File: src/rtl/flog_pkg.sv
// Shared widths and operand bundle for the bfloat16 log2 dispatcher.
// The qNaN constant is the forced result when the core never answers.
package flog_pkg;
  localparam int EXP_WIDTH = 8;
  localparam int FRACT_WIDTH = 7;

  typedef struct packed {
    logic                   sign;
    logic [EXP_WIDTH-1:0]   exp;
    logic [FRACT_WIDTH-1:0] fract;
  } flog_t;

  localparam flog_t QNAN = '{
    sign:  1'b0,
    exp:   8'hFF,
    fract: 7'h40
  };
endpackage

File: src/rtl/flog_dispatch.sv
// Queues bfloat16 operands and issues them one at a time to a log2 core,
// resetting the core before each issue and forcing a qNaN on timeout.
module flog_dispatch
  import flog_pkg::*;
#(
  parameter int DEPTH      = 4,
  parameter int RST_CYCLES = 2,
  parameter int TIMEOUT    = 64
) (
  input  logic                   clk,
  input  logic                   rst,
  input  logic                   in_valid_i,
  output logic                   in_ready_o,
  input  logic                   in_sign_i,
  input  logic [EXP_WIDTH-1:0]   in_exp_i,
  input  logic [FRACT_WIDTH-1:0] in_fract_i,
  output logic                   core_rst_o,
  output logic                   core_valid_o,
  output logic                   core_sign_o,
  output logic [EXP_WIDTH-1:0]   core_exp_o,
  output logic [FRACT_WIDTH-1:0] core_fract_o,
  input  logic                   core_valid_i,
  input  logic                   core_s_i,
  input  logic [EXP_WIDTH-1:0]   core_e_i,
  input  logic [FRACT_WIDTH-1:0] core_f_i,
  output logic                   out_valid_o,
  input  logic                   out_ready_i,
  output logic                   out_sign_o,
  output logic [EXP_WIDTH-1:0]   out_exp_o,
  output logic [FRACT_WIDTH-1:0] out_fract_o,
  output logic                   out_err_o,
  output logic                   busy_o
);

  localparam int AW = $clog2(DEPTH);
  localparam int CW = $clog2(TIMEOUT + RST_CYCLES + 1);

  typedef enum logic [1:0] {
    IDLE, CRST, RUN, GAP
  } state_t;

  state_t         state_q, state_d;
  flog_t          mem [DEPTH];
  logic [AW-1:0]  wr_ptr_q, rd_ptr_q;
  logic [AW:0]    count_q;
  logic           live_q;
  logic [CW-1:0]  cnt_q, cnt_d;
  flog_t          head, core_op;
  flog_t          res_q, res_d;
  logic           err_q, err_d;
  logic           out_valid_q;
  logic           push, pop, capture;
  logic           full, empty, out_free;

  assign full     = count_q == (AW+1)'(DEPTH);
  assign empty    = count_q == '0;
  // live_q keeps the input closed during the reset cycle itself
  assign in_ready_o = live_q && !full;
  assign push     = in_valid_i && in_ready_o;
  assign head     = mem[rd_ptr_q];
  assign out_free = !out_valid_q || out_ready_i;

  always_comb begin
    state_d      = state_q;
    cnt_d        = cnt_q;
    pop          = 1'b0;
    capture      = 1'b0;
    res_d        = '0;
    err_d        = 1'b0;
    core_rst_o   = 1'b1;
    core_valid_o = 1'b0;
    core_op      = '0;
    unique case (state_q)
      IDLE: begin
        if (!empty && out_free) begin
          state_d = CRST;
          cnt_d   = '0;
        end
      end
      CRST: begin
        core_op = head;
        if (cnt_q == CW'(RST_CYCLES - 1)) begin
          state_d = RUN;
          cnt_d   = '0;
        end else begin
          cnt_d = cnt_q + CW'(1);
        end
      end
      RUN: begin
        core_rst_o   = 1'b0;
        core_valid_o = 1'b1;
        core_op      = head;
        if (core_valid_i) begin
          capture = 1'b1;
          res_d   = '{core_s_i, core_e_i, core_f_i};
        end else if (cnt_q == CW'(TIMEOUT - 1)) begin
          capture = 1'b1;
          res_d   = QNAN;
          err_d   = 1'b1;
        end else begin
          cnt_d = cnt_q + CW'(1);
        end
        if (capture) begin
          pop     = 1'b1;
          state_d = GAP;
          cnt_d   = '0;
        end
      end
      GAP: state_d = IDLE;
      default: state_d = IDLE;
    endcase
  end

  always_ff @(posedge clk) begin
    if (!rst) begin
      state_q <= IDLE;
      cnt_q   <= '0;
    end else begin
      state_q <= state_d;
      cnt_q   <= cnt_d;
    end
  end

  always_ff @(posedge clk) begin
    if (!rst) begin
      wr_ptr_q    <= '0;
      rd_ptr_q    <= '0;
      count_q     <= '0;
      live_q      <= 1'b0;
      out_valid_q <= 1'b0;
      res_q       <= '0;
      err_q       <= 1'b0;
    end else begin
      live_q <= 1'b1;
      if (push) wr_ptr_q <= wr_ptr_q + AW'(1);
      if (pop)  rd_ptr_q <= rd_ptr_q + AW'(1);
      unique case ({push, pop})
        2'b10:   count_q <= count_q + (AW+1)'(1);
        2'b01:   count_q <= count_q - (AW+1)'(1);
        default: count_q <= count_q;
      endcase
      if (capture) begin
        out_valid_q <= 1'b1;
        res_q       <= res_d;
        err_q       <= err_d;
      end else if (out_ready_i) begin
        out_valid_q <= 1'b0;
      end
    end
  end

  always_ff @(posedge clk) begin
    if (push) mem[wr_ptr_q] <= '{in_sign_i, in_exp_i, in_fract_i};
  end

  assign core_sign_o  = core_op.sign;
  assign core_exp_o   = core_op.exp;
  assign core_fract_o = core_op.fract;
  assign out_valid_o  = out_valid_q;
  assign out_sign_o   = res_q.sign;
  assign out_exp_o    = res_q.exp;
  assign out_fract_o  = res_q.fract;
  assign out_err_o    = err_q;
  assign busy_o = (state_q != IDLE) || !empty || out_valid_q;

endmodule

File: config.mk
export PLATFORM = ihp-sg13g2
export DESIGN_NAME = flog_dispatch
export DESIGN_NICKNAME = d
export VERILOG_FILES = /design/src/rtl/flog_pkg.sv /design/src/rtl/flog_dispatch.sv
export SDC_FILE = /design/constraint.sdc
export NUM_CORES = 1
export LEC_CHECK = 0
export BUFFER_PORTS_ARGS = -buffer_cell sg13g2_buf_4
export CORE_MARGIN = 22
export CORE_UTILIZATION = 45
export DETAILED_ROUTE_END_ITERATION = 8
export PLACE_DENSITY = 0.76
export SLEW_MARGIN = 10
export SYNTH_ARGS = -nofsm -noshare
export SYNTH_HDL_FRONTEND = slang
export SYNTH_SLANG_ARGS = --single-unit
File: constraint.sdc
create_clock -name clk -period 4.1 [get_ports clk]
set_clock_uncertainty 0.2 [all_clocks]
set_input_delay 0.41 -clock clk [delete_from_list [all_inputs] [get_ports clk]]
set_output_delay 0.41 -clock clk [all_outputs]
set_load 0.01 [all_outputs]
Word level (Yosys, flattened, before mapping):

Memory sizes are Yosys's and may differ from the RTL's. A register that Yosys moved wholly into a read port is not among the register bits.
Cells that the tools add are included.

* div/mod/pow operators: 0
* equality and inequality tests: 13
* order comparisons: 0
* multipliers: 0
* multiplexer cells: 32
* reductions and logical operators: 18
* shift-type cells: 0
* bitwise gates (word level): 0
* $add $sub $neg: 5

Operators by type and width (count)
* 16-bit 2-to-1 mux: 3
* 7-bit 2-to-1 mux: 5
* 7-bit case mux with 3 select lines: 1
* 1-bit 2-to-1 mux: 15
* 15-bit 2-to-1 mux: 1
* 2-bit 2-to-1 mux: 5
* 2-bit case mux with 4 select lines: 1
* 7-bit by 1-bit adder with 7-bit output, second input constant: 1
* 7-bit by 1-bit == test with 1-bit output, second input constant: 1
* 7-bit by 6-bit == test with 1-bit output, second input constant: 1
* 2-bit == test, second input constant: 3
* 2-bit inequality test, second input constant: 3
* 3-bit inequality test, second input constant: 2
* 3-bit case mux with 2 select lines: 1
* 2-bit nonzero test: 3
* 2-bit by 1-bit adder with 2-bit output, second input constant: 2
* 2-bit by 1-bit == test with 1-bit output, second input constant: 2
* 4-bit AND reduction: 1
* 3-bit by 1-bit adder with 3-bit output, second input constant: 1
* 3-bit == test, second input constant: 1
* 1-bit logical AND: 3
* 1-bit logical NOT: 3
* 3-bit logical NOT: 1
* 1-bit logical OR: 3
* other kinds (5): 5

* output and inout port bits: 38
* logic and storage cells: 80
* bits in registers: 35
* bits in latches: 0
* memories kept: 1
* RAM bits: 64
* bits in read-only memories: 0

Memories
* mem: depth 4, bits a word 16, rd ports 1, clocked after Yosys merged registers in 1, wr ports 1, line flog_dispatch.sv:43 `flog_t mem [DEPTH];`

Longest topological paths before layout:

Gate-level depths: netlist (run 1).

* depth after elaboration: 8
* mapped depth: 9

Least setup slack after synthesis (run 1):

No wires, ideal clock.

* path kind: reg-to-output
* start: register with a tool-made name
* end: output core_exp_o[0]
* required time: 3490 ps
* path slack: 2572 ps
* arrival: 918 ps
* stages on the path, launching flop included: 5
* cells stage by stage: dfrbpq_1 -> buf_2 -> buf_2 -> mux4_1 -> and2_1

RTL lines
* end: declaration: line flog_dispatch.sv:20 `output logic [EXP_WIDTH-1:0] core_exp_o,`

Worst setup path in the final report (run 1):

* start: register state_q[1]
* end: output core_fract_o[6]

* cells in the longest elaborated chain, start to end: 3

Ends and longest elaborated chain
* start: declaration: line flog_dispatch.sv:42 `state_t state_q, state_d;`
* start signal: assignment: line flog_dispatch.sv:119 `state_q <= state_d;`
* 2-bit == test / 2-bit by 1-bit == test with 1-bit output (equally long branches): line flog_dispatch.sv:73 `unique case (state_q)`
* 2-bit OR reduction (no source line) *
* 16-bit 2-to-1 mux *: line flog_dispatch.sv:73
* end: declaration: line flog_dispatch.sv:21 `output logic [FRACT_WIDTH-1:0] core_fract_o,`

Every way passes the cells marked *; elsewhere a longest branch is shown, timed or not.

==> results of run 1 <==
## critical path: stages, from the launching register on
cell             delay, ns
sg13g2_dfrbpq_1       0.23
sg13g2_nand2b_1       0.23
sg13g2_nand2_1        0.23
sg13g2_buf_1          0.24
sg13g2_buf_1          0.20
sg13g2_and2_1         0.12
sg13g2_buf_4          0.09
## layer usage
metal / vias to the layer above / wire, um
Metal5: - / 0
Metal2: 1378 / 8740
Metal4: 0 / 166
Metal1: 1719 / -
Metal3: 45 / 6060
## registers in the layout (all words and copies together), names as in the netlist, named ones only
signal,cells
cnt_q,7
out_sign_o,1
state_q,2
out_valid_o,1
out_fract_o,7
out_err_o,1
wr_ptr_q,2
count_q,3
live_q,1
mem,64
out_exp_o,8
rd_ptr_q,2
## final cells by class
cell class,instances,area (sq um),share of cell area [%]
Multi-Input combinational cell,228,3260,30.4
Tie cell,101,733,6.84
Inverter,10,54.4,0.508
Sequential cell,101,4950,46.2
Timing Repair Buffer,102,1280,11.9
Clock buffer,17,392,3.66
Clock inverter,11,59.9,0.559
## cell families (layout without fill, tap and decap cells)
kind of cell | Yosys count | in the layout
multiplexers | 82 | 82
AO/OA/AOI/OAI | 46 | 46
buffers and inverters | 40 | 140
AND/OR/NAND/NOR | 95 | 95
flip-flops | 101 | 101
XOR/XNOR | 5 | 5
other | 1 | 101
## cell usage in the layout, fill, tap and decap left out, types with 5 or more instances in the layout
| cell | count |
|---|---|
| sg13g2_dfrbpq_1 | 101 |
| sg13g2_tiehi | 101 |
| sg13g2_buf_4 | 75 |
| sg13g2_mux2_1 | 65 |
| sg13g2_nor2_1 | 28 |
| sg13g2_buf_1 | 28 |
| sg13g2_inv_1 | 21 |
| sg13g2_and2_1 | 21 |
| sg13g2_mux4_1 | 16 |
| sg13g2_buf_8 | 16 |
| sg13g2_a21oi_1 | 12 |
| sg13g2_a221oi_1 | 12 |
| sg13g2_o21ai_1 | 10 |
| sg13g2_a22oi_1 | 8 |
| sg13g2_nand2_1 | 7 |
| sg13g2_nand3_1 | 7 |
| sg13g2_or3_1 | 6 |
| sg13g2_nor3_1 | 6 |
| sg13g2_xnor2_1 | 5 |
## path summary, 6_finish.rpt
check	start	endpoint	slack (ns)
hold reg to reg	mem[2][13]	mem[2][13]	0.12
hold / removal	core_f_i[2]	out_fract_o[2]	0.05
setup reg to reg	count_q[0]	mem[1][15]	2.27
setup / recovery	state_q[1]	core_fract_o[6]	1.81
## per-stage QoR
step                      hold slack (ns)  util, %  setup WS, ns  instance area [sq um]  total power, uW
after global placement              0.101     54.6          2.11                  10300             1860
after global routing               0.0279     57.0          1.55                  10700             2480
after floorplan                    0.0876        -          2.57                   9380             1760
final                              0.0514     57.0          1.81                  10700             2400
after detailed placement            0.109     54.6          2.10                  10300             1870
after CTS                          0.0283     57.0          1.72                  10700             2410
## power breakdown
part           total, uW  switching [uW]  internal, uW
registers           1570            53.7          1520
logic                276             108           169
clock network        547             244           303
total               2400             405          1990
==> metrics.json, run 1 <==
{
  "seq_area_frac_synth": {"value": 57.2, "unit": "%"},
  "synth-compound-area-share": {"value": 5.95, "unit": "%"},
  "metal4_demand_to_capacity_share_in_global_routing": {"value": 0, "unit": "%"},
  "nWellTaps": {"value": 0},
  "route.final.wire_length": {"value": 15000, "unit": "um"},
  "num-nets-final": {"value": 598},
  "grt_use_total": {"value": 6.29, "unit": "%"},
  "drtAntennaViolNets": {"value": 0},
  "run_status": {"value": "complete, but fails checks"},
  "slew_violations": {"value": 0},
  "post_drt_wl_per_cell": {"value": 26.3, "unit": "um"},
  "h-tree-depth": {"value": 4},
  "grt_start_max_net_pins": {"value": 17},
  "drv_fanout": {"value": 1},
  "coreArea": {"value": 0.0188, "unit": "sq mm"},
  "synth.top_cells.by_area": {"value": "sg13g2_dfrbpq_1 (57%), sg13g2_mux2_1 (14%), sg13g2_mux4_1 (7.0%)"},
  "cp_data_required_time": {"value": 3.49, "unit": "ns"},
  "nFillCells": {"value": 979},
  "placementRows": {"value": 36},
  "synth_simple_gate_area_share": {"value": 9.92, "unit": "%"},
  "muxShareOfSynthArea": {"value": 20.9, "unit": "%"},
  "clkLatencyLatePin": {"value": 0.34, "unit": "ns"},
  "grt_setup_unrepaired": {"value": "false"},
  "initial_drc_count": {"value": 140},
  "netlist.area_leader.share": {"value": 57.2, "unit": "%"},
  "synth.distinct_cells": {"value": 35},
  "cp.arrival": {"value": 1.68, "unit": "ns"},
  "share_of_layout_cells_above_drive_strength_1": {"value": 17.2, "unit": "%"},
  "routed-via-count": {"value": 3142},
  "post-cts-setup-buffer-count": {"value": 0},
  "finalWorstPathRequiredPeriod": {"value": 2.29, "unit": "ns"},
  "cts_tree": {"value": "done"},
  "grt_pass1_vias": {"value": 3386},
  "cts-resized-gates": {"value": 0},
  "clkTransAtPathRegs": {"value": 0.04, "unit": "ns"},
  "die-area": {"value": 0.0334, "unit": "sq mm"},
  "synth_top_cells_by_count": {"value": "sg13g2_dfrbpq_1 (101), sg13g2_mux2_1 (65), sg13g2_nor2_1 (28)"},
  "worst_setup_path_end_kind": {"value": "primary output"},
  "synthesis_to_layout_area_growth": {"value": 23.9, "unit": "%"},
  "ios": {"value": 75},
  "final_antenna_diode_count": {"value": 0},
  "leakage": {"value": 0.571, "unit": "uW"},
  "die_span_x": {"value": 183, "unit": "um"},
  "violations": {"value": "max-fanout violations"},
  "grt_pass1_wl": {"value": 23600, "unit": "um"},
  "post-synth-top-area-cell": {"value": "sg13g2_dfrbpq_1"},
  "cell_count_post_placement": {"value": 542},
  "grtUsagemetal3": {"value": 9.36, "unit": "%"},
  "power-per-cell-area": {"value": 223, "unit": "mW/mm^2"},
  "hold_viol_final": {"value": 0},
  "post_synth_instance_area": {"value": 0.00865, "unit": "sq mm"},
  "grt_antenna_before_repair": {"value": 0},
  "cts_inserted_buffers": {"value": 17},
  "gp_congestion": {"value": 0.509},
  "synth_warnings": {"value": 1},
  "ctsLongestPathBuffers": {"value": 2},
  "synthCells": {"value": 370},
  "ir_drop": {"value": 2580, "unit": "uV"},
  "min_delay_path_depth": {"value": 3},
  "cap_violations": {"value": 0},
  "numPortBuffers": {"value": 74},
  "worstMarginPinSlew": {"value": 0.484, "unit": "ns"},
  "setup.worst_path.class": {"value": "register to primary output"},
  "global_route.overflow_total": {"value": 0},
  "metal2_usage": {"value": 16.7, "unit": "%"},
  "finalSetupTns": {"value": 0, "unit": "ns"},
  "post_drt_via_cell_ratio": {"value": 5.51},
  "remaining_drc_errors": {"value": 0},
  "hold_fix_buffer_count_after_cts": {"value": 0},
  "reg2reg_depth": {"value": 8},
  "cts.root.buffer_cell": {"value": "sg13g2_buf_4"},
  "max_freq": {"value": 436, "unit": "MHz"},
  "synth_comb_area_leader": {"value": "multiplexers"},
  "clock_sink_count": {"value": 101},
  "starting_utilization_of_the_core_area": {"value": 46.0, "unit": "%"},
  "synth_most_common_cell": {"value": "sg13g2_dfrbpq_1"},
  "hpwlAfterDp": {"value": 11700, "unit": "um"},
  "finish.cell_count_without_fillers": {"value": 570},
  "timing.final.crit_share": {"value": 56.0, "unit": "%"},
  "synth_area_per_cell": {"value": 23.4, "unit": "sq um"},
  "path_max_fanout": {"value": 8},
  "timing.slew.headroom": {"value": 80.7, "unit": "%"},
  "holdCritPathClass": {"value": "input port to register"},
  "grt_busiest_layer": {"value": "Metal2"},
  "setup_viol_count_final": {"value": 0},
  "fraction_of_synthesized_cell_area_in_xor_and_xnor_cells": {"value": 0.839, "unit": "%"},
  "floorplan.die.height": {"value": 183, "unit": "um"},
  "synthFlopType": {"value": "sg13g2_dfrbpq_1"},
  "drt_first_pass_iters": {"value": 4},
  "synth_seq_cells": {"value": 101},
  "crit_path_start_kind": {"value": "register"}
}
(Power assumes the default switching activity.)
==> run 2, diff against run 1 <==
ABC_AREA = 1   (was default)
clock period = 2.4 ns   (was 4.1 ns; I/O delays follow)
==> metrics.json, run 2 <==
{
  "crit_chain": {"value": "inv_1, buf_1, buf_1, a21oi_1, o21ai_1, a21oi_1, buf_4"},
  "h-tree-depth": {"value": 4, "change": "unchanged"},
  "post-synth-top-area-cell": {"value": "sg13g2_dfrbpq_1"},
  "post-cts-setup-buffer-count": {"value": 0, "change": "unchanged"},
  "dp_slack": {"value": 0.696, "unit": "ns", "change": "-1.40 ns"},
  "crit_path_start_kind": {"value": "register"},
  "violations": {"value": "max-fanout violations"},
  "num-nets-final": {"value": 823, "change": "+38%"},
  "synth_seq_cells": {"value": 101, "change": "unchanged"},
  "setup.worst_path.class": {"value": "register to primary output"},
  "run_status": {"value": "complete, but fails checks"},
  "reg2reg_to": {"value": "mem[0][5]"},
  "stdcell_area": {"value": 0.0119, "unit": "sq mm", "change": "+11%"},
  "synth_top_cells_by_count": {"value": "sg13g2_dfrbpq_1 (101), sg13g2_a21oi_1 (74), sg13g2_nand2_1 (73)"},
  "hpwlAfterDp": {"value": 12600, "unit": "um", "change": "+7.3%"},
  "cts.root.buffer_cell": {"value": "sg13g2_buf_8"},
  "delay_heaviest_family_cp": {"value": "buffers and inverters"},
  "clkTransAtPathRegs": {"value": 0.03, "unit": "ns", "change": "about the same"},
  "grt_start_max_net_pins": {"value": 17, "change": "unchanged"},
  "slowest_stage": {"value": "sg13g2_dfrbpq_1"},
  "placed_cell_area": {"value": 0.0105, "unit": "sq mm", "change": "+2.2%"},
  "worstSetupPathDepth": {"value": 7, "change": "+1"},
  "final_core_utilization": {"value": 62.9, "unit": "%", "change": "+5.9 points"},
  "finalWorstPathRequiredPeriod": {"value": 1.86, "unit": "ns"},
  "holdCritPathClass": {"value": "input port to register"},
  "post_drt_via_cell_ratio": {"value": 5.24, "change": "-4.9%"},
  "slew_violations": {"value": 0, "change": "unchanged"},
  "synth_area_per_cell": {"value": 15.9, "unit": "sq um", "change": "-32%"},
  "finalSetupTns": {"value": 0, "unit": "ns", "change": "unchanged"},
  "numPortBuffers": {"value": 74, "change": "unchanged"},
  "cp_data_required_time": {"value": 1.96, "unit": "ns", "change": "-1.53 ns"},
  "grt_use_total": {"value": 6.91, "unit": "%", "change": "+0.62 points"},
  "path_max_fanout": {"value": 8, "change": "unchanged"},
  "registers.top_by_ff_count": {"value": "mem"},
  "layout.cells.most_common_list": {"value": "sg13g2_dfrbpq_1 (101), sg13g2_tiehi (101), sg13g2_a21oi_1 (74), sg13g2_buf_4 (74), sg13g2_nand2_1 (73)"},
  "setup_viol_count_final": {"value": 0, "change": "unchanged"},
  "grt_antenna_before_repair": {"value": 0, "change": "unchanged"},
  "ctsLongestPathBuffers": {"value": 2, "change": "unchanged"},
  "synth.top_cells.by_area": {"value": "sg13g2_dfrbpq_1 (57%), sg13g2_a21oi_1 (7.7%), sg13g2_o21ai_1 (7.1%)"},
  "post_synth_instance_area": {"value": 0.00867, "unit": "sq mm", "change": "+0.23%"},
  "clock_sink_count": {"value": 101, "change": "unchanged"},
  "cp.arrival": {"value": 1.42, "unit": "ns", "change": "-0.26 ns"},
  "leakage": {"value": 0.528, "unit": "uW", "change": "-7.5%"},
  "ios": {"value": 75, "change": "unchanged"},
  "die-area": {"value": 0.0334, "unit": "sq mm", "change": "+0.18%"},
  "die_span_x": {"value": 183, "unit": "um", "change": "about the same"},
  "floorplan.die.height": {"value": 183, "unit": "um", "change": "about the same"},
  "routed-via-count": {"value": 4168, "change": "+33%"},
  "cts_tree": {"value": "done"},
  "crit-reg2reg-launch": {"value": "count_q[0]"},
  "initial_drc_count": {"value": 175, "change": "+25%"},
  "share_of_layout_cells_above_drive_strength_1": {"value": 13.8, "unit": "%", "change": "-3.4 points"},
  "nFillCells": {"value": 925, "change": "-5.5%"},
  "cpPeakStageDelay": {"value": 0.23, "unit": "ns", "change": "about the same"},
  "power-per-cell-area": {"value": 440, "unit": "mW/mm^2", "change": "+97%"},
  "timing.slew.headroom": {"value": 82.7, "unit": "%", "change": "+2.0 points"},
  "cts_inserted_buffers": {"value": 17, "change": "unchanged"},
  "gp_congestion": {"value": 0.569, "change": "+12%"},
  "grt_pass1_vias": {"value": 4255, "change": "+26%"},
  "largest_register_ff_count": {"value": 64, "change": "unchanged"},
  "worstMarginPinSlew": {"value": 0.435, "unit": "ns", "change": "-0.0496 ns"},
  "max_freq": {"value": 539, "unit": "MHz"},
  "synth_warnings": {"value": 1, "change": "unchanged"},
  "grt_pass1_wl": {"value": 26600, "unit": "um", "change": "+13%"},
  "route.final.wire_length": {"value": 16600, "unit": "um", "change": "+11%"},
  "drv_fanout": {"value": 1, "change": "unchanged"},
  "worst_setup_path_end_kind": {"value": "primary output"},
  "hold_viol_final": {"value": 0, "change": "unchanged"},
  "drt_first_pass_iters": {"value": 5, "change": "+1"},
  "reg2reg_depth": {"value": 10, "change": "+2"},
  "finish.cell_count_without_fillers": {"value": 795, "change": "+39%"},
  "reg2reg_setup_slack": {"value": 0.68, "unit": "ns", "change": "-1.59 ns"},
  "synthesis_to_layout_area_growth": {"value": 36.9, "unit": "%"},
  "synth_most_common_cell": {"value": "sg13g2_dfrbpq_1"},
  "seq_area_frac_synth": {"value": 57.0, "unit": "%", "change": "-0.13 points"},
  "cell_count_post_placement": {"value": 732, "change": "+35%"},
  "grt_setup_unrepaired": {"value": "false"},
  "final_antenna_diode_count": {"value": 0, "change": "unchanged"},
  "timing.final.crit_share": {"value": 77.3, "unit": "%"},
  "netlist.area_leader.share": {"value": 57.0, "unit": "%", "change": "-0.13 points"},
  "coreArea": {"value": 0.0189, "unit": "sq mm", "change": "+0.35%"},
  "synthFlopType": {"value": "sg13g2_dfrbpq_1"},
  "starting_utilization_of_the_core_area": {"value": 46.0, "unit": "%", "change": "-0.053 points"},
  "remaining_drc_errors": {"value": 0, "change": "unchanged"},
  "endpoint": {"value": "core_fract_o[2]"},
  "global_route.overflow_total": {"value": 0, "change": "unchanged"},
  "ir_drop": {"value": 17200, "unit": "uV", "change": "+570%"},
  "synth.distinct_cells": {"value": 27, "change": "-23%"},
  "nWellTaps": {"value": 0, "change": "unchanged"},
  "drtAntennaViolNets": {"value": 0, "change": "unchanged"},
  "smallest_setup_slack_after_layout": {"value": 0.544, "unit": "ns", "change": "-1.26 ns"},
  "clkLatencyLatePin": {"value": 0.30, "unit": "ns", "change": "-0.04 ns"},
  "cap_violations": {"value": 0, "change": "unchanged"},
  "placementRows": {"value": 36, "change": "unchanged"},
  "critical_path_buf_inv_count": {"value": 4, "change": "+1"},
  "post_drt_wl_per_cell": {"value": 20.9, "unit": "um", "change": "-20%"},
  "synthCells": {"value": 544, "change": "+47%"}
}
run 2: changes by cell type in the layout (fill, tap and decap cells not counted), moves of 20 or more:
cell / previous run / this run
sg13g2_nand2_1: 7 / 73
sg13g2_a21oi_1: 12 / 74
sg13g2_dlygate4sd3_1: 0 / 35
sg13g2_o21ai_1: 10 / 68
sg13g2_inv_1: 21 / 62
sg13g2_and2_1: 21 / 1
sg13g2_mux2_1: 65 / 0
sg13g2_nand3_1: 7 / 27
sg13g2_nand2b_1: 3 / 37
run 2: logic make-up (layout without fill, tap and decap cells):
| kind of cell | after synthesis | in the layout | share of synthesized area [%] |
|---|---|---|---|
| DFF | 101 | 101 | 57.0 |
| and+or+nand+nor | 206 | 206 | 19.8 |
| other | 1 | 101 | 0.0837 |
| xor gates and xnor gates | 2 | 2 | 0.335 |
| AOI/OAI and AO/OA | 150 | 150 | 15.9 |
| buffers and inverters | 84 | 235 | 6.92 |
run 2: final cells by class:
class | instances | area [sq um] | share of cell area, %
flip-flops and latches | 101 | 4950 | 41.7
repair buffers | 153 | 1970 | 16.5
inverters | 54 | 303 | 2.55
multi-input cells | 358 | 3120 | 26.3
tie cells | 101 | 733 | 6.17
clock inverters | 11 | 59.9 | 0.504
clock buffers | 17 | 749 | 6.31
run 2: worst register-to-register path, stage by stage, from the launching register on:
cell	delay, ns
sg13g2_dfrbpq_1	0.21
sg13g2_nor2_2	0.07
sg13g2_nand2_1	0.04
sg13g2_nand2_1	0.08
sg13g2_nor2b_2	0.12
sg13g2_inv_1	0.11
sg13g2_nor2_1	0.14
sg13g2_nand2_2	0.15
sg13g2_buf_1	0.19
sg13g2_buf_1	0.17
sg13g2_o21ai_1	0.12
run 2: worst min path at each step:
stage                from  cells after the start           to
2_1_floorplan  mem[0][12]                      2   mem[0][12]
3_3_place_gp    mem[1][1]                      2    mem[1][1]
3_5_place_dp    mem[1][1]                      2    mem[1][1]
4_1_cts        in_valid_i                      4  wr_ptr_q[0]
5_1_grt        in_valid_i                      4  wr_ptr_q[0]
6_report       in_valid_i                      4  wr_ptr_q[0]
run 2: repair_timing:
item,4_1_cts,5_1_grt
hold buffers,35,0
endpoints found under the hold margin,87,0
gates resized for setup,0,0
run 2: through the flow:
stage                     total power, uW  hold WS [ns]
final                                5220        0.0409
after global routing                 5430        0.0442
after CTS                            5250        0.0258
after detailed placement             3680        0.0790
after global placement               3650        0.0755
after floorplan                      3330        0.0655
run 2: where the power goes:
group	switching (uW)	internal, uW
clock	507	1010
combinational	469	425
sequential	112	2700
run 2: per-layer routing:
layer | vias up | track usage (%) | wire length (um)
Metal1 | 2256 | - | -
Metal2 | 1829 | 17.2 | 8780
Metal3 | 79 | 11.0 | 7330
Metal4 | 4 | 0.108 | 526
Metal5 | - | 0 | 6
==> run 3, diff against run 2 <==
PLACE_DENSITY = 0.78   (was 0.76)
clock period = 1.6 ns   (was 2.4 ns; I/O delays follow)
==> metrics.json, run 3 (synthesized netlist as in run 2, its figures left out) <==
{
  "final_core_utilization": {"value": 64.2, "unit": "%", "change": "+1.3 points"},
  "smallest_setup_slack_after_layout": {"value": 0.0944, "unit": "ns", "change": "-0.450 ns"},
  "placementRows": {"value": 36, "change": "unchanged"},
  "clkLatencyLatePin": {"value": 0.29, "unit": "ns", "change": "about the same"},
  "timing.final.crit_share": {"value": 94.1, "unit": "%"},
  "share_of_layout_cells_above_drive_strength_1": {"value": 16.6, "unit": "%", "change": "+2.8 points"},
  "grt_antenna_before_repair": {"value": 0, "change": "unchanged"},
  "run_status": {"value": "complete, but fails checks"},
  "coreArea": {"value": 0.0189, "unit": "sq mm", "change": "unchanged"},
  "grt_pass1_vias": {"value": 4423, "change": "+3.9%"},
  "cts_tree": {"value": "done"},
  "crit-reg2reg-launch": {"value": "state_q[1]"},
  "synthesis_to_layout_area_growth": {"value": 39.7, "unit": "%"},
  "route.final.wire_length": {"value": 17600, "unit": "um", "change": "+5.9%"},
  "path_max_fanout": {"value": 8, "change": "unchanged"},
  "largest_register_ff_count": {"value": 64, "change": "unchanged"},
  "grt_use_total": {"value": 7.26, "unit": "%", "change": "+0.35 points"},
  "cp.arrival": {"value": 1.15, "unit": "ns", "change": "-0.27 ns"},
  "placed_cell_area": {"value": 0.0106, "unit": "sq mm", "change": "+0.90%"},
  "h-tree-depth": {"value": 4, "change": "unchanged"},
  "ctsLongestPathBuffers": {"value": 2, "change": "unchanged"},
  "cts.root.buffer_cell": {"value": "sg13g2_buf_8"},
  "cts_inserted_buffers": {"value": 17, "change": "unchanged"},
  "remaining_drc_errors": {"value": 0, "change": "unchanged"},
  "violations": {"value": "max-fanout violations"},
  "hold_viol_final": {"value": 0, "change": "unchanged"},
  "max_freq": {"value": 664, "unit": "MHz"},
  "finish.cell_count_without_fillers": {"value": 813, "change": "+2.3%"},
  "die_span_x": {"value": 183, "unit": "um", "change": "unchanged"},
  "cell_count_post_placement": {"value": 740, "change": "+1.1%"},
  "hpwlAfterDp": {"value": 12900, "unit": "um", "change": "+2.6%"},
  "final_antenna_diode_count": {"value": 0, "change": "unchanged"},
  "registers.top_by_ff_count": {"value": "mem"},
  "cpPeakStageDelay": {"value": 0.20, "unit": "ns", "change": "-0.03 ns"},
  "hold_end": {"value": "out_exp_o[7]"},
  "floorplan.die.height": {"value": 183, "unit": "um", "change": "unchanged"},
  "slowest_stage": {"value": "sg13g2_dfrbpq_2"},
  "clkTransAtPathRegs": {"value": 0.03, "unit": "ns", "change": "about the same"},
  "drt_first_pass_iters": {"value": 4, "change": "-1"},
  "drv_fanout": {"value": 1, "change": "unchanged"},
  "finalSetupTns": {"value": 0, "unit": "ns", "change": "unchanged"},
  "power-per-cell-area": {"value": 653, "unit": "mW/mm^2", "change": "+48%"},
  "numPortBuffers": {"value": 74, "change": "unchanged"},
  "drtAntennaViolNets": {"value": 0, "change": "unchanged"},
  "reg2reg_setup_slack": {"value": 0.10, "unit": "ns", "change": "-0.58 ns"},
  "setup.worst_path.class": {"value": "register to primary output"},
  "ios": {"value": 75, "change": "unchanged"},
  "stdcell_area": {"value": 0.0121, "unit": "sq mm", "change": "+2.0%"},
  "delay_heaviest_family_cp": {"value": "buffers and inverters"},
  "slew_violations": {"value": 0, "change": "unchanged"},
  "crit_path_start_kind": {"value": "register"},
  "leakage": {"value": 0.517, "unit": "uW", "change": "-2.0%"},
  "layout.cells.most_common": {"value": "sg13g2_tiehi"},
  "starting_utilization_of_the_core_area": {"value": 46.0, "unit": "%", "change": "unchanged"},
  "crit_chain": {"value": "inv_2, nor2_2, nor2_1, buf_4, buf_4, a21oi_1, buf_4"},
  "timing.slew.headroom": {"value": 91.4, "unit": "%", "change": "+8.8 points"},
  "min_delay_path_depth": {"value": 5, "change": "+1"},
  "nFillCells": {"value": 913, "change": "-1.3%"},
  "sequential_cell_area": {"value": 0.00495, "unit": "sq mm", "change": "about the same"},
  "setup_viol_count_final": {"value": 0, "change": "unchanged"},
  "post_drt_wl_per_cell": {"value": 21.7, "unit": "um", "change": "+3.6%"},
  "die-area": {"value": 0.0334, "unit": "sq mm", "change": "unchanged"},
  "worstMarginPinSlew": {"value": 0.215, "unit": "ns", "change": "-0.220 ns"},
  "grt_pass1_wl": {"value": 28000, "unit": "um", "change": "+5.1%"},
  "ir_drop": {"value": 6970, "unit": "uV", "change": "-59%"},
  "global_route.overflow_total": {"value": 0, "change": "unchanged"},
  "holdCritPathClass": {"value": "input port to register"},
  "layout.cells.most_common_list": {"value": "sg13g2_tiehi (101), sg13g2_dfrbpq_1 (99), sg13g2_buf_4 (79)"},
  "critical_path_buf_inv_count": {"value": 4, "change": "unchanged"},
  "clock_sink_count": {"value": 101, "change": "unchanged"},
  "routed-via-count": {"value": 4274, "change": "+2.5%"},
  "hp-start": {"value": "core_valid_i"},
  "multiInputGateArea": {"value": 0.00313, "unit": "sq mm", "change": "+0.41%"},
  "nWellTaps": {"value": 0, "change": "unchanged"},
  "dp_slack": {"value": 0.100, "unit": "ns", "change": "-0.596 ns"},
  "critPathMostFrequentCell": {"value": "sg13g2_buf_4"},
  "grt_setup_unrepaired": {"value": "false"},
  "grt_start_max_net_pins": {"value": 17, "change": "unchanged"},
  "initial_drc_count": {"value": 194, "change": "+11%"},
  "reg2reg_depth": {"value": 10, "change": "unchanged"},
  "gp_congestion": {"value": 0.572, "change": "+0.47%"},
  "worst_setup_path_end_kind": {"value": "primary output"},
  "cap_violations": {"value": 0, "change": "unchanged"},
  "post_drt_via_cell_ratio": {"value": 5.26, "change": "+0.27%"},
  "num-nets-final": {"value": 841, "change": "+2.2%"},
  "cp_data_required_time": {"value": 1.24, "unit": "ns", "change": "-0.72 ns"},
  "finalWorstPathRequiredPeriod": {"value": 1.51, "unit": "ns"},
  "reg2reg_to": {"value": "rd_ptr_q[1]"}
}
==> run 3: changes by cell type in the layout (fill, tap and decap cells not counted), moves of 2 or more <==
| cell | previous run | this run |
|---|---|---|
| sg13g2_buf_1 | 44 | 42 |
| sg13g2_buf_2 | 0 | 13 |
| sg13g2_nor2_2 | 7 | 9 |
| sg13g2_dfrbpq_1 | 101 | 99 |
| sg13g2_buf_4 | 74 | 79 |
| sg13g2_nor2_1 | 37 | 35 |
| sg13g2_dfrbpq_2 | 0 | 2 |
==> run 3: worst max-delay path by stage <==
stage,start,end,cells after the start
finish,state_q[1],core_exp_o[6],7
global route,state_q[0],core_exp_o[6],7
CTS,register,core_fract_o[3],6
detailed placement,count_q[0],mem[2][4],9
global placement,count_q[0],mem[2][10],9
floorplan,cnt_q[1],count_q[2],9
==> run 3: layer usage <==
layer | routed length [um] | track usage [%]
Metal5 | 0 | 0
Metal4 | 589 | 0
Metal3 | 7500 | 11.1
Metal2 | 9540 | 18.9
==> run 3: power by group <==
group,switching [uW],total [uW],internal (uW)
sequential,175,4220,4050
clock,753,2270,1520
combinational,725,1410,687
==> run 3: timing repair <==
action | 4_1_cts | 5_1_grt
endpoints found under the setup margin | 13 | 40
hold buffers | 36 | 0
setup buffers | 0 | 9
pin swaps | 0 | 3
gates resized for setup | 6 | 13
endpoints found under the hold margin | 93 | 0
==> run 3: worst reg2reg max path: stages, from the launching register on <==
cell,delay (ns)
sg13g2_dfrbpq_2,0.20
sg13g2_inv_2,0.04
sg13g2_nor2_2,0.09
sg13g2_buf_1,0.10
sg13g2_inv_1,0.06
sg13g2_nor2_2,0.12
sg13g2_inv_1,0.09
sg13g2_nand2_2,0.09
sg13g2_buf_1,0.13
sg13g2_a21oi_1,0.08
sg13g2_nor3_1,0.15
==> run 3: area by class of cell <==
class / instances / share of cell area, %
repair buffers: 171 / 18.0
multi-input cells: 358 / 25.9
clock buffers: 17 / 6.19
tie cells: 101 / 6.05
flip-flops and latches: 101 / 40.9
clock inverters: 11 / 0.494
inverters: 54 / 2.55
==> run 3: per-stage QoR <==
step	total power [uW]	hold slack [ns]
after floorplan	5000	-0.00777
after global placement	5490	0.0768
after detailed placement	5550	0.0795
after CTS	7930	0.0186
after global routing	8230	0.0517
final	7900	0.0462
